### src/rtl/uart_tx_cfg.sv
// uart_tx_cfg: configurable UART transmitter, write FIFO feeding a frame serializer with baud divider
module uart_tx_cfg #(
   parameter int DATA_WIDTH = 8,
   parameter int FIFO_DEPTH = 8,
   parameter int DIV_WIDTH  = 16
) (
   input  logic                        i_clk,
   input  logic                        i_rst,
   input  logic [DIV_WIDTH-1:0]        i_baud_div,
   input  logic [1:0]                  i_parity_mode,
   input  logic                        i_stop_two,
   input  logic                        i_tx_en,
   input  logic                        i_wen,
   input  logic [DATA_WIDTH-1:0]       i_wr_data,
   output logic                        o_tx,
   output logic                        o_tx_busy,
   output logic                        o_tx_done,
   output logic                        o_tx_empty,
   output logic                        o_tx_full,
   output logic [$clog2(FIFO_DEPTH):0] o_tx_count,
   output logic                        o_tx_overflow
);
   localparam int AW = $clog2(FIFO_DEPTH);
   localparam int BW = $clog2(DATA_WIDTH + 1);
   typedef enum logic [2:0] {IDLE, START, DATA, PARITY, STOP} state_t;
   logic [DATA_WIDTH-1:0] r_mem [FIFO_DEPTH];
   logic [AW:0]           r_wptr, r_rptr, r_count;
   logic                  r_empty, r_full, r_ovf;
   state_t                r_state, w_state_nxt;
   logic [DATA_WIDTH-1:0] r_shift, w_shift_nxt, w_head;
   logic                  r_par, w_par_nxt;
   logic [DIV_WIDTH-1:0]  r_div, w_div_nxt, r_baud, w_baud_nxt;
   logic [1:0]            r_pmode, w_pmode_nxt;
   logic                  r_stop2, w_stop2_nxt;
   logic [BW-1:0]         r_bit, w_bit_nxt;
   logic                  r_tx, w_tx_nxt;
   logic                  w_push, w_pop, w_tick, w_done, w_has_par;
   logic [AW:0]           w_wptr_nxt, w_rptr_nxt;

   assign w_push     = i_wen & ~r_full;
   assign w_wptr_nxt = r_wptr + (AW+1)'(w_push);
   assign w_rptr_nxt = r_rptr + (AW+1)'(w_pop);
   assign w_head     = r_mem[r_rptr[AW-1:0]];
   assign w_tick     = (r_baud == r_div);
   assign w_has_par  = (r_pmode == 2'b01) || (r_pmode == 2'b10);

   assign o_tx          = r_tx;
   assign o_tx_busy     = (r_state != IDLE);
   assign o_tx_done     = w_done;
   assign o_tx_empty    = r_empty;
   assign o_tx_full     = r_full;
   assign o_tx_count    = r_count;
   assign o_tx_overflow = r_ovf;

   // FIFO storage; contents need no reset since the pointers define validity
   always_ff @(posedge i_clk) begin
      if (w_push) r_mem[r_wptr[AW-1:0]] <= i_wr_data;
   end

   // FIFO pointers and registered status flags computed from next-state pointers
   always_ff @(posedge i_clk or posedge i_rst) begin
      if (i_rst) begin
         r_wptr  <= '0;
         r_rptr  <= '0;
         r_count <= '0;
         r_empty <= 1'b1;
         r_full  <= 1'b0;
         r_ovf   <= 1'b0;
      end else begin
         r_wptr  <= w_wptr_nxt;
         r_rptr  <= w_rptr_nxt;
         r_count <= w_wptr_nxt - w_rptr_nxt;
         r_empty <= (w_wptr_nxt == w_rptr_nxt);
         r_full  <= (w_wptr_nxt[AW] != w_rptr_nxt[AW]) && (w_wptr_nxt[AW-1:0] == w_rptr_nxt[AW-1:0]);
         r_ovf   <= i_wen & r_full;
      end
   end

   // Serializer registers, including the registered tx pin
   always_ff @(posedge i_clk or posedge i_rst) begin
      if (i_rst) begin
         r_state <= IDLE;
         r_shift <= '0;
         r_par   <= 1'b0;
         r_div   <= '0;
         r_pmode <= 2'b00;
         r_stop2 <= 1'b0;
         r_baud  <= '0;
         r_bit   <= '0;
         r_tx    <= 1'b1;
      end else begin
         r_state <= w_state_nxt;
         r_shift <= w_shift_nxt;
         r_par   <= w_par_nxt;
         r_div   <= w_div_nxt;
         r_pmode <= w_pmode_nxt;
         r_stop2 <= w_stop2_nxt;
         r_baud  <= w_baud_nxt;
         r_bit   <= w_bit_nxt;
         r_tx    <= w_tx_nxt;
      end
   end

   // Frame sequencing; a start (from IDLE or the final stop cycle) pops the FIFO and latches config
   always_comb begin
      w_state_nxt = r_state;
      w_shift_nxt = r_shift;
      w_par_nxt   = r_par;
      w_div_nxt   = r_div;
      w_pmode_nxt = r_pmode;
      w_stop2_nxt = r_stop2;
      w_baud_nxt  = w_tick ? '0 : r_baud + 1'b1;
      w_bit_nxt   = r_bit;
      w_done      = 1'b0;
      w_pop       = 1'b0;
      case (r_state)
         IDLE: begin
            w_baud_nxt = '0;
            w_pop      = i_tx_en & ~r_empty;
         end
         START: if (w_tick) w_state_nxt = DATA;
         DATA: if (w_tick) begin
            w_shift_nxt = r_shift >> 1;
            w_bit_nxt   = r_bit + 1'b1;
            if (r_bit == BW'(DATA_WIDTH - 1)) begin
               w_bit_nxt   = '0;
               w_state_nxt = w_has_par ? PARITY : STOP;
            end
         end
         PARITY: if (w_tick) w_state_nxt = STOP;
         STOP: if (w_tick) begin
            w_bit_nxt = r_bit + 1'b1;
            if (r_bit == BW'(r_stop2)) begin
               w_done      = 1'b1;
               w_bit_nxt   = '0;
               w_state_nxt = IDLE;
               w_pop       = i_tx_en & ~r_empty;
            end
         end
         default: w_state_nxt = IDLE;
      endcase
      if (w_pop) begin
         w_state_nxt = START;
         w_baud_nxt  = '0;
         w_bit_nxt   = '0;
         w_shift_nxt = w_head;
         w_par_nxt   = (^w_head) ^ (i_parity_mode == 2'b10);
         w_div_nxt   = i_baud_div;
         w_pmode_nxt = i_parity_mode;
         w_stop2_nxt = i_stop_two;
      end
      w_tx_nxt = (w_state_nxt == START)  ? 1'b0 :
                 (w_state_nxt == DATA)   ? w_shift_nxt[0] :
                 (w_state_nxt == PARITY) ? w_par_nxt : 1'b1;
   end
endmodule

### config.mk
export PLATFORM = ihp-sg13g2
export DESIGN_NAME = uart_tx_cfg
export DESIGN_NICKNAME = d
export VERILOG_FILES = /design/src/rtl/uart_tx_cfg.sv
export SDC_FILE = /design/constraint.sdc
export NUM_CORES = 1
export LEC_CHECK = 0
export BUFFER_PORTS_ARGS = -buffer_cell sg13g2_buf_2
export CELL_PAD_IN_SITES_DETAIL_PLACEMENT = 1
export CELL_PAD_IN_SITES_GLOBAL_PLACEMENT = 2
export CORE_AREA = 22 22 161 219
export CTS_CLUSTER_SIZE = 8
export DETAILED_ROUTE_END_ITERATION = 8
export DIE_AREA = 0 0 183 241
export PLACE_DENSITY = 0.79
export SLEW_MARGIN = 30
export SYNTH_ARGS = -nofsm -noshare
export SYNTH_HDL_FRONTEND = slang
export SYNTH_SLANG_ARGS = --single-unit
### constraint.sdc
create_clock -name i_clk -period 1.8 [get_ports i_clk]
set_input_delay 0.09 -clock i_clk [delete_from_list [all_inputs] [get_ports i_clk]]
set_output_delay 0.09 -clock i_clk [all_outputs]
set_load 0.1 [all_outputs]
==> reports/results.ini, run 1 <==
[detailed_routing]
antenna_left = 0
via_count = 4275
via_per_inst = 6.06
drc = 0
drtPass1Iterations = 4
drtIter0Drc = 152
routed_wl_mm = 21.0
wire_per_inst_um = 29.8

[timing]
timing.fmax_ghz = 0.584
slew_viol_final = 0
finClkSkew_ns = 0.00887
worst_pin_slew_ns = 0.357
drv_fanout = 1
setup_tns_ns = 0
setup_viol = 0
finalCritPeriodShare_pct = 95.2
max_slew_margin_pct = 85.8
hold_viol_final = 0
fin_crit_ns = 1.71

[logic_synthesis]
yosysWarnings = 1
synth_comb_area_leader = multiplexers
yosysSeqAreaShare_pct = 55.4
synth_top_area_cell = dfrbpq_1
synth_top_area_share_pct = 55.4
synth_mux_area_share_pct = 19.8
synth.avg_cell_area_sq_um = 22.4
ys_ff_latch = 131
synth-compound-area-share_pct = 3.35
netlist_area_sq_um = 11600
synthXorXnorAreaFrac_pct = 7.27
synthCells = 518
synthDistinctLibCells = 37
synthTopCellsByArea = dfrbpq_1 (55%), mux2_1 (14%), mux4_1 (5.3%)
synthSimpleGateAreaFrac_pct = 9.99

[global_routing]
grt_pass1_vias = 4718
grt_max_degree = 17
antenna_found_initial = 0
grt_pass1_wl_mm = 33.4
grt_usage_pct = 6.69
gr-total-overflow = 0

[placed_design]
port_buffers = 40
gp_congestion = 0.506
post-dp-hpwl_mm = 15.0

[worst_setup_path]
cp-start-kind = register
cp-end-kind = register
rrSetupSlack_ns = 0.09
path_class = register to register
crit_arrival_ns = 1.96
worst-endpoint-required_ns = 2.05
r2r-end = o_tx_empty
rr_startpoint = r_baud[2]
worst_r2r_path_depth = 9
cp_max_fo = 4

[clock_network]
clockBufferDepth = 3
clock-sinks = 131
htreeDepth = 5
cts_tree = done
clk_pin_slew_ns = 0.03
clk_latency_ns = 0.37
cts_root_buffer = buf_8
cts_made_buffers = 49

[finish]
drive_above_1_share_pct = 16.9
syn2layout_area_growth_pct = 24.3
nFillCells = 1599
antenna_cells = 0
finalNetCount = 736

[flow_run]
drv_cap = 0

[power_and_ir_drop]
clkPwrFrac_pct = 27.3
p_seq_share_pct = 46.0
p_sw_mw = 3.31
peakVddDrop_mv = 10.0
p_total_mw = 13.6
power_frac_comb_pct = 26.6
p_leak_nw = 823
p_sw_share_pct = 24.4
intPower_mw = 10.3
p_per_area_nw_per_um2 = 943

[floorplanning]
start_util_pct = 43.3
pin_count = 41
taps = 0
rows = 51
die_x_um = 183
die-area_sq_um = 44100
die_h_um = 241
core_area_sq_um = 26700

[run_status]
status = finished, violations left
violations = fanout limit

[worst_hold_path]
hp-class = input pin to async pin

[flip-flops by register name, summed over array words and instances (netlist names), 3 cells and up]
signal,cells
r_mem,64
r_div,16
r_rptr,4
r_baud,16
r_wptr,4
r_shift,8
r_state,3
r_bit,4
o_tx_count,4
[critical path, stage by stage (launching register included)]
cell	delay, ns
dfrbpq_1	0.21
xor2_1	0.13
nor4_1	0.24
nand4_1	0.15
buf_2	0.13
o21ai_1	0.12
nand2_1	0.16
mux2_1	0.17
a22oi_1	0.11
or3_1	0.17
[synthesized netlist by cell type, drive strengths merged]
cell    count
dfrbpq    131
mux2       93
buf        41
nor2       33
xnor2      30
nand2      29
xor2       28
mux4       16
a21oi      15
nor3       15
inv        14
o21ai      14
nand2b     10
a22oi       8
nand3       7
nor4        7
and2        5
nand3b      5
and3        3
and4        3
nand4       3
or2         2
or3         2
a21o        1
a221oi      1
nor2b       1
tiehi       1
[metrics by stage]
stage          setup WS, ns  instances  area (sq um)  hold slack, ns  util [%]
2_1_floorplan         0.127        581         12000           0.177         -
3_3_place_gp          0.112        623         12400           0.264      46.3
3_5_place_dp         0.0845        623         12400           0.265      46.3
4_1_cts              0.0337        703         14400           0.103      53.7
5_1_grt             -0.0272        706         14400           0.103      53.8
6_report             0.0865        706         14400           0.105      53.8
[what timing repair did]
action | 4_1_cts | 5_1_grt
pin swaps | 0 | 2
endpoints found under the setup margin | 1 | 29
hold buffers | 28 | 0
gates cloned | 0 | 0
gates resized for setup | 1 | 5
setup buffers | 0 | 3
endpoints found under the hold margin | 84 | 0
[cells in the final DEF, fill, tap and decap left out, drive strengths merged]
| cell | n |
|---|---|
| or3 | 2 |
| nor3 | 15 |
| buf | 135 |
| a221oi | 1 |
| a22oi | 8 |
| nor2b | 1 |
| nand3 | 7 |
| and3 | 3 |
| mux2 | 93 |
| inv | 17 |
| nand2b | 10 |
| xor2 | 28 |
| tiehi | 64 |
| nand3b | 5 |
| nor2 | 33 |
| o21ai | 14 |
| nand4 | 3 |
| nand2 | 29 |
| a21oi | 15 |
| a21o | 1 |
| dfrbpq | 131 |
| or2 | 2 |
| dlygate4sd3 | 28 |
| and4 | 3 |
| xnor2 | 30 |
| nor4 | 7 |
| mux4 | 16 |
| and2 | 5 |
[cell type report]
class | instances | area, sq um | share of cell area [%]
clock buffers | 49 | 1500 | 10.4
flip-flops and latches | 131 | 6420 | 44.6
repair buffers | 114 | 1230 | 8.53
tie cells | 64 | 464 | 3.23
multi-input cells | 331 | 4690 | 32.6
inverters | 14 | 76.2 | 0.529
clock inverters | 3 | 16.3 | 0.113
[cells by family (layout without fill, tap and decap cells)]
family,Yosys count,after routing
compound gates,39,39
xor+xnor,58,58
buf+inv,55,180
flops,131,131
mux,109,109
other cells,1,64
simple gates,125,125
[power by group through the flow]
stage / sequential, mW / combinational (mW) / clock [mW]
after floorplan: 6.19 / 2.88 / 0
after detailed placement: 6.28 / 3.59 / 0
after CTS: 6.26 / 3.66 / 3.75
final: 6.25 / 3.62 / 3.71
after global routing: 6.36 / 3.96 / 3.90
after global placement: 6.23 / 3.51 / 0
[metal layers]
layer	vias up	track usage, %	wire, um	part of all wire (%)
Metal5	-	0	0	0
Metal4	0	0.163	332	1.6
Metal3	45	9.60	8180	39
Metal2	2002	18.0	12500	60
Metal1	2228	-	-	-
[how the worst max path moves through the flow]
| stage | to | from | slack (ns) |
|---|---|---|---|
| after global routing | o_tx_full | r_baud[1] | -0.03 |
| after CTS | o_tx_done | r_baud[1] | 0.03 |
| after floorplan | o_tx_count[3] | o_tx_full | 0.13 |
| after detailed placement | r_baud[15] | r_baud[0] | 0.08 |
| final | o_tx_empty | r_baud[2] | 0.09 |
| after global placement | o_tx_empty | r_baud[1] | 0.11 |
Note: power is estimated with default switching activity, not from simulation.
==> run 2: changes to the inputs <==
clock period = 1.7 ns   (was 1.8 ns; I/O delays follow)
==> reports/results.ini, run 2 (same netlist as run 1, synthesis figures left out) <==
[power_and_ir_drop]
p_sw_mw = 3.58
peakVddDrop_mv = 14.3
clkPwrFrac_pct = 26.9
p_seq_share_pct = 45.3
intPower_mw = 11.0
p_sw_share_pct = 24.6
p_per_area_nw_per_um2 = 988
p_leak_nw = 809
power_frac_comb_pct = 27.8

[timing]
fin_crit_ns = 1.71
finClkSkew_ns = 0.00718
worst_pin_slew_ns = 0.395
hold_viol_final = 0
max_slew_margin_pct = 84.2
slew_viol_final = 0
timing.final.ws_setup_ns = -0.00603
timing.fmax_ghz = 0.586
drv_fanout = 1
setup_tns_ns = -0.00697
finalCritPeriodShare_pct = 100
worst_hold_slack_ns = 0.144
setup_viol = 2
grt_setup_unrepaired = yes

[worst_setup_path]
worst-endpoint-required_ns = 1.95
cp_slowest_cell = nand4_1
cp_max_fo = 4
worst_r2r_path_depth = 9
crit_start = r_baud[9]
max_stage_delay_ns = 0.25
r2r-end = o_tx_empty
cp-start-kind = register
crit_arrival_ns = 1.95
path_class = register to register
crit_path_end = o_tx_empty
rr_startpoint = r_baud[9]
cp-end-kind = register
crit_family = simple AND/OR/NAND/NOR gates
cp_num_cells = 9
cp_cell_sequence = xor2_1 -> nor4_2 -> nand4_1 -> buf_2 -> o21ai_1 -> nand2_2 -> mux2_1 -> a22oi_1 -> or3_1
worst-path-buf-inv = 1
rrSetupSlack_ns = -0.006

[global_routing]
grt_pass1_wl_mm = 33.5
grt_usage_pct = 6.76
antenna_found_initial = 0
gr-total-overflow = 0
grt_max_degree = 17
grt_pass1_vias = 4753

[worst_hold_path]
hp-class = input pin to async pin

[placed_design]
port_buffers = 40
gp_congestion = 0.505
post-dp-hpwl_mm = 15.2

[clock_network]
clk_pin_slew_ns = 0.02
cts_tree = done
cts_made_buffers = 49
clockBufferDepth = 3
cts_root_buffer = buf_8
htreeDepth = 5
clk_latency_ns = 0.37
clock-sinks = 131

[detailed_routing]
drtPass1Iterations = 4
via_per_inst = 5.98
antenna_left = 0
routed_wl_mm = 21.8
drtIter0Drc = 166
via_count = 4354
wire_per_inst_um = 29.9
drc = 0

[finish]
layout_common_cells = dfrbpq_1 (122), mux2_1 (92), tiehi (64)
layout_commonest_cell = dfrbpq_1
drive_above_1_share_pct = 19.6
finalNetCount = 758
largest_reg_flops = 64
syn2layout_area_growth_pct = 27.4
antenna_cells = 0

[floorplanning]
rows = 51
die_x_um = 183
start_util_pct = 43.3
die-area_sq_um = 44100
pin_count = 41
taps = 0
die_h_um = 241
core_area_sq_um = 26700

[run_status]
violations = fanout limit, setup timing
status = finished, violations left

[flow_run]
drv_cap = 0

==> run 2: cell types whose count changed in the layout (fill, tap and decap cells not counted), sizes merged <==
cell / before / now
buf: 135 / 157
==> run 2: how the worst min path moves through the flow <==
stage / from / cells past startpoint / slack, ns / end
4_1_cts: i_rst / 2 / 0.16 / r_wptr[2]
5_1_grt: i_rst / 2 / 0.17 / r_wptr[2]
6_report: i_rst / 2 / 0.14 / r_wptr[2]
3_5_place_dp: i_wen / 2 / 0.26 / o_tx_overflow
2_1_floorplan: i_wen / 1 / 0.17 / o_tx_overflow
3_3_place_gp: i_wen / 2 / 0.26 / o_tx_overflow
==> run 2: routing by layer <==
layer   vias up  part of all wire (%)  global-route usage, %  wire length [um]
Metal5        -                     0                      0                 0
Metal4        0                  0.65                      0               141
Metal3       24                    38                   9.16              8160
Metal2     2053                    62                   19.0             13500
Metal1     2277                     -                      -                 -
==> run 2: final cells by class <==
type,count,area (sq um)
clock inverter,3,16.3
clock buffer,49,1500
sequential,131,6430
multi-input combinational,331,4740
fill,1584,12000
inverter,14,76.2
timing repair buffer,136,1530
tie,64,464
==> run 2: power by group through the flow <==
| stage | combinational [mW] | sequential, mW | clock, mW |
|---|---|---|---|
| CTS | 4.00 | 6.61 | 3.96 |
| global placement | 3.78 | 6.58 | 0 |
| detailed placement | 3.85 | 6.64 | 0 |
| floorplan | 3.05 | 6.55 | 0 |
| finish | 4.05 | 6.61 | 3.93 |
| global route | 4.39 | 6.72 | 4.11 |
==> run 2: metrics by stage <==
| step | cell area, sq um | power [mW] | utilization [%] | std cells | worst slack, ns |
|---|---|---|---|---|---|
| 2_1_floorplan | 12000 | 9.60 | - | 581 | 0.0273 |
| 3_3_place_gp | 12500 | 10.4 | 46.7 | 632 | -0.00983 |
| 3_5_place_dp | 12500 | 10.5 | 46.7 | 632 | -0.0611 |
| 4_1_cts | 14600 | 14.6 | 54.6 | 720 | 0.000155 |
| 5_1_grt | 14800 | 15.2 | 55.2 | 728 | -0.0849 |
| 6_report | 14800 | 14.6 | 55.2 | 728 | -0.00603 |
==> run 2: worst register-to-register path, stage by stage, from the launching register on <==
cell and delay, ns:
dfrbpq_1 0.21, xor2_1 0.12, nor4_2 0.18, nand4_1 0.25
buf_2 0.15, o21ai_1 0.14, nand2_2 0.12, mux2_1 0.16
a22oi_1 0.12, or3_1 0.15
==> run 2: repair_timing <==
item,4_1_cts,5_1_grt
endpoints found under the setup margin,35,34
hold endpoints to repair,84,0
setup buffers,8,8
pin swaps,10,17
hold buffers,28,0
gates resized for setup,17,17
==> run 3: changes to the inputs <==
PLACE_DENSITY = default   (was 0.79)
PLACE_DENSITY_LB_ADDON = 0.1   (was default)
==> reports/results.ini, run 3 (same netlist as run 1, synthesis figures left out) <==
[timing]
max_slew_margin_pct = 86.0
worst_pin_slew_ns = 0.352
slew_viol_final = 0
setup_viol = 0
finalCritPeriodShare_pct = 92.6
hold_viol_final = 0
drv_fanout = 1
timing.fmax_ghz = 0.635
worst_hold_slack_ns = 0.0412
finClkSkew_ns = 0.00838
fin_crit_ns = 1.57
timing.final.ws_setup_ns = 0.126
grt_setup_unrepaired = no

[placed_design]
port_buffers = 40
post-place-ws_ns = -0.0134
gp_congestion = 0.511
post-dp-hpwl_mm = 14.7

[floorplanning]
pin_count = 41
rows = 51
die_h_um = 241
start_util_pct = 43.3
taps = 0
core_area_sq_um = 26700
die_x_um = 183
die-area_sq_um = 44100

[power_and_ir_drop]
peakVddDrop_mv = 17.6
p_per_area_nw_per_um2 = 986
p_total_mw = 14.5
p_leak_nw = 813

[finish]
layout_commonest_cell = dfrbpq_1
layout_common_cells = dfrbpq_1 (121), mux2_1 (92), tiehi (64)
largest_reg_flops = 64
antenna_cells = 0
drive_above_1_share_pct = 19.3
syn2layout_area_growth_pct = 26.9
finalNetCount = 756

[clock_network]
clockBufferDepth = 3
cts_root_buffer = buf_8
cts_made_buffers = 49
htreeDepth = 5
cts_tree = done
clock-sinks = 131
clk_latency_ns = 0.37
clk_pin_slew_ns = 0.02

[worst_setup_path]
cp_cell_sequence = xor2_1 -> nor4_2 -> and4_2 -> a21oi_2 -> xnor2_1 -> xnor2_1 -> xor2_1
path_class = register to register
cp_slowest_cell = and4_2
cp-start-kind = register
max_stage_delay_ns = 0.28
worst-endpoint-required_ns = 1.93
cp_max_fo = 4
cp-end-kind = register
crit_arrival_ns = 1.80

[global_routing]
grt_pass1_vias = 4839
grt_max_degree = 17
grt_usage_pct = 6.50
gr-total-overflow = 0
grt_pass1_wl_mm = 32.4
antenna_found_initial = 0

[detailed_routing]
antenna_left = 0
drc = 0
drtPass1Iterations = 4
via_per_inst = 5.93
drtIter0Drc = 158
wire_per_inst_um = 28.2
via_count = 4308
routed_wl_mm = 20.5

[worst_hold_path]
hp-class = input pin to async pin

[flow_run]
drv_cap = 0

[run_status]
violations = fanout limit
status = finished, violations left

## run 3: changes by cell type in the layout (fill, tap and decap cells not counted), sizes merged
cell / before / now
buf: 157 / 155
## run 3: cell type report
cell class	count	area [sq um]
Fill cell	1590	12000
Timing Repair Buffer	134	1470
Clock inverter	3	16.3
Clock buffer	49	1500
Tie cell	64	464
Sequential cell	131	6440
Inverter	14	76.2
Multi-Input combinational cell	331	4730
## run 3: repair_timing
item | 4_1_cts | 5_1_grt
setup buffers | 0 | 17
resized for setup | 5 | 24
hold endpoints to repair | 84 | 0
hold buffers | 28 | 0
pin swaps | 0 | 20
endpoints found under the setup margin | 2 | 37
## run 3: metal layers
layer	wire, um	GRT usage, %
Metal5	0	0
Metal4	137	0.0510
Metal3	8300	9.65
Metal2	12100	17.2
## run 3: through the flow
step	TNS (ns)	std cells	utilization (%)	area, sq um
floorplan	0	581	-	12000
global placement	-0.0000761	629	46.7	12500
detailed placement	-0.0568	629	46.7	12500
CTS	0	709	54.2	14500
global route	0	726	55.0	14700
finish	0	726	55.0	14700
## run 3: final timing paths
check | startpoint | to | slack, ns | cells past startpoint
min in group i_clk | i_tx_en | r_rptr[1] | 0.17 | 6
min | i_rst | r_div[4] | 0.04 | 2
max reg2reg | r_baud[15] | o_tx_count[2] | 0.13 | 7
max | r_baud[15] | o_tx_count[2] | 0.13 | 7
max in group asynchronous | i_rst | r_shift[6] | 1.12 | 4
min reg2reg | r_par | o_tx | 0.28 | 1
## run 3: worst max-delay path: cells and delay by family (launching register included)
kind / cells / cell delay, ns
xor+xnor: 4 / 0.66
flops: 1 / 0.19
simple gates: 2 / 0.47
compound gates: 1 / 0.11
## run 3: power breakdown
group,switching (mW),internal (mW)
combinational,1.86,2.15
clock,1.12,2.79
sequential,0.533,6.04
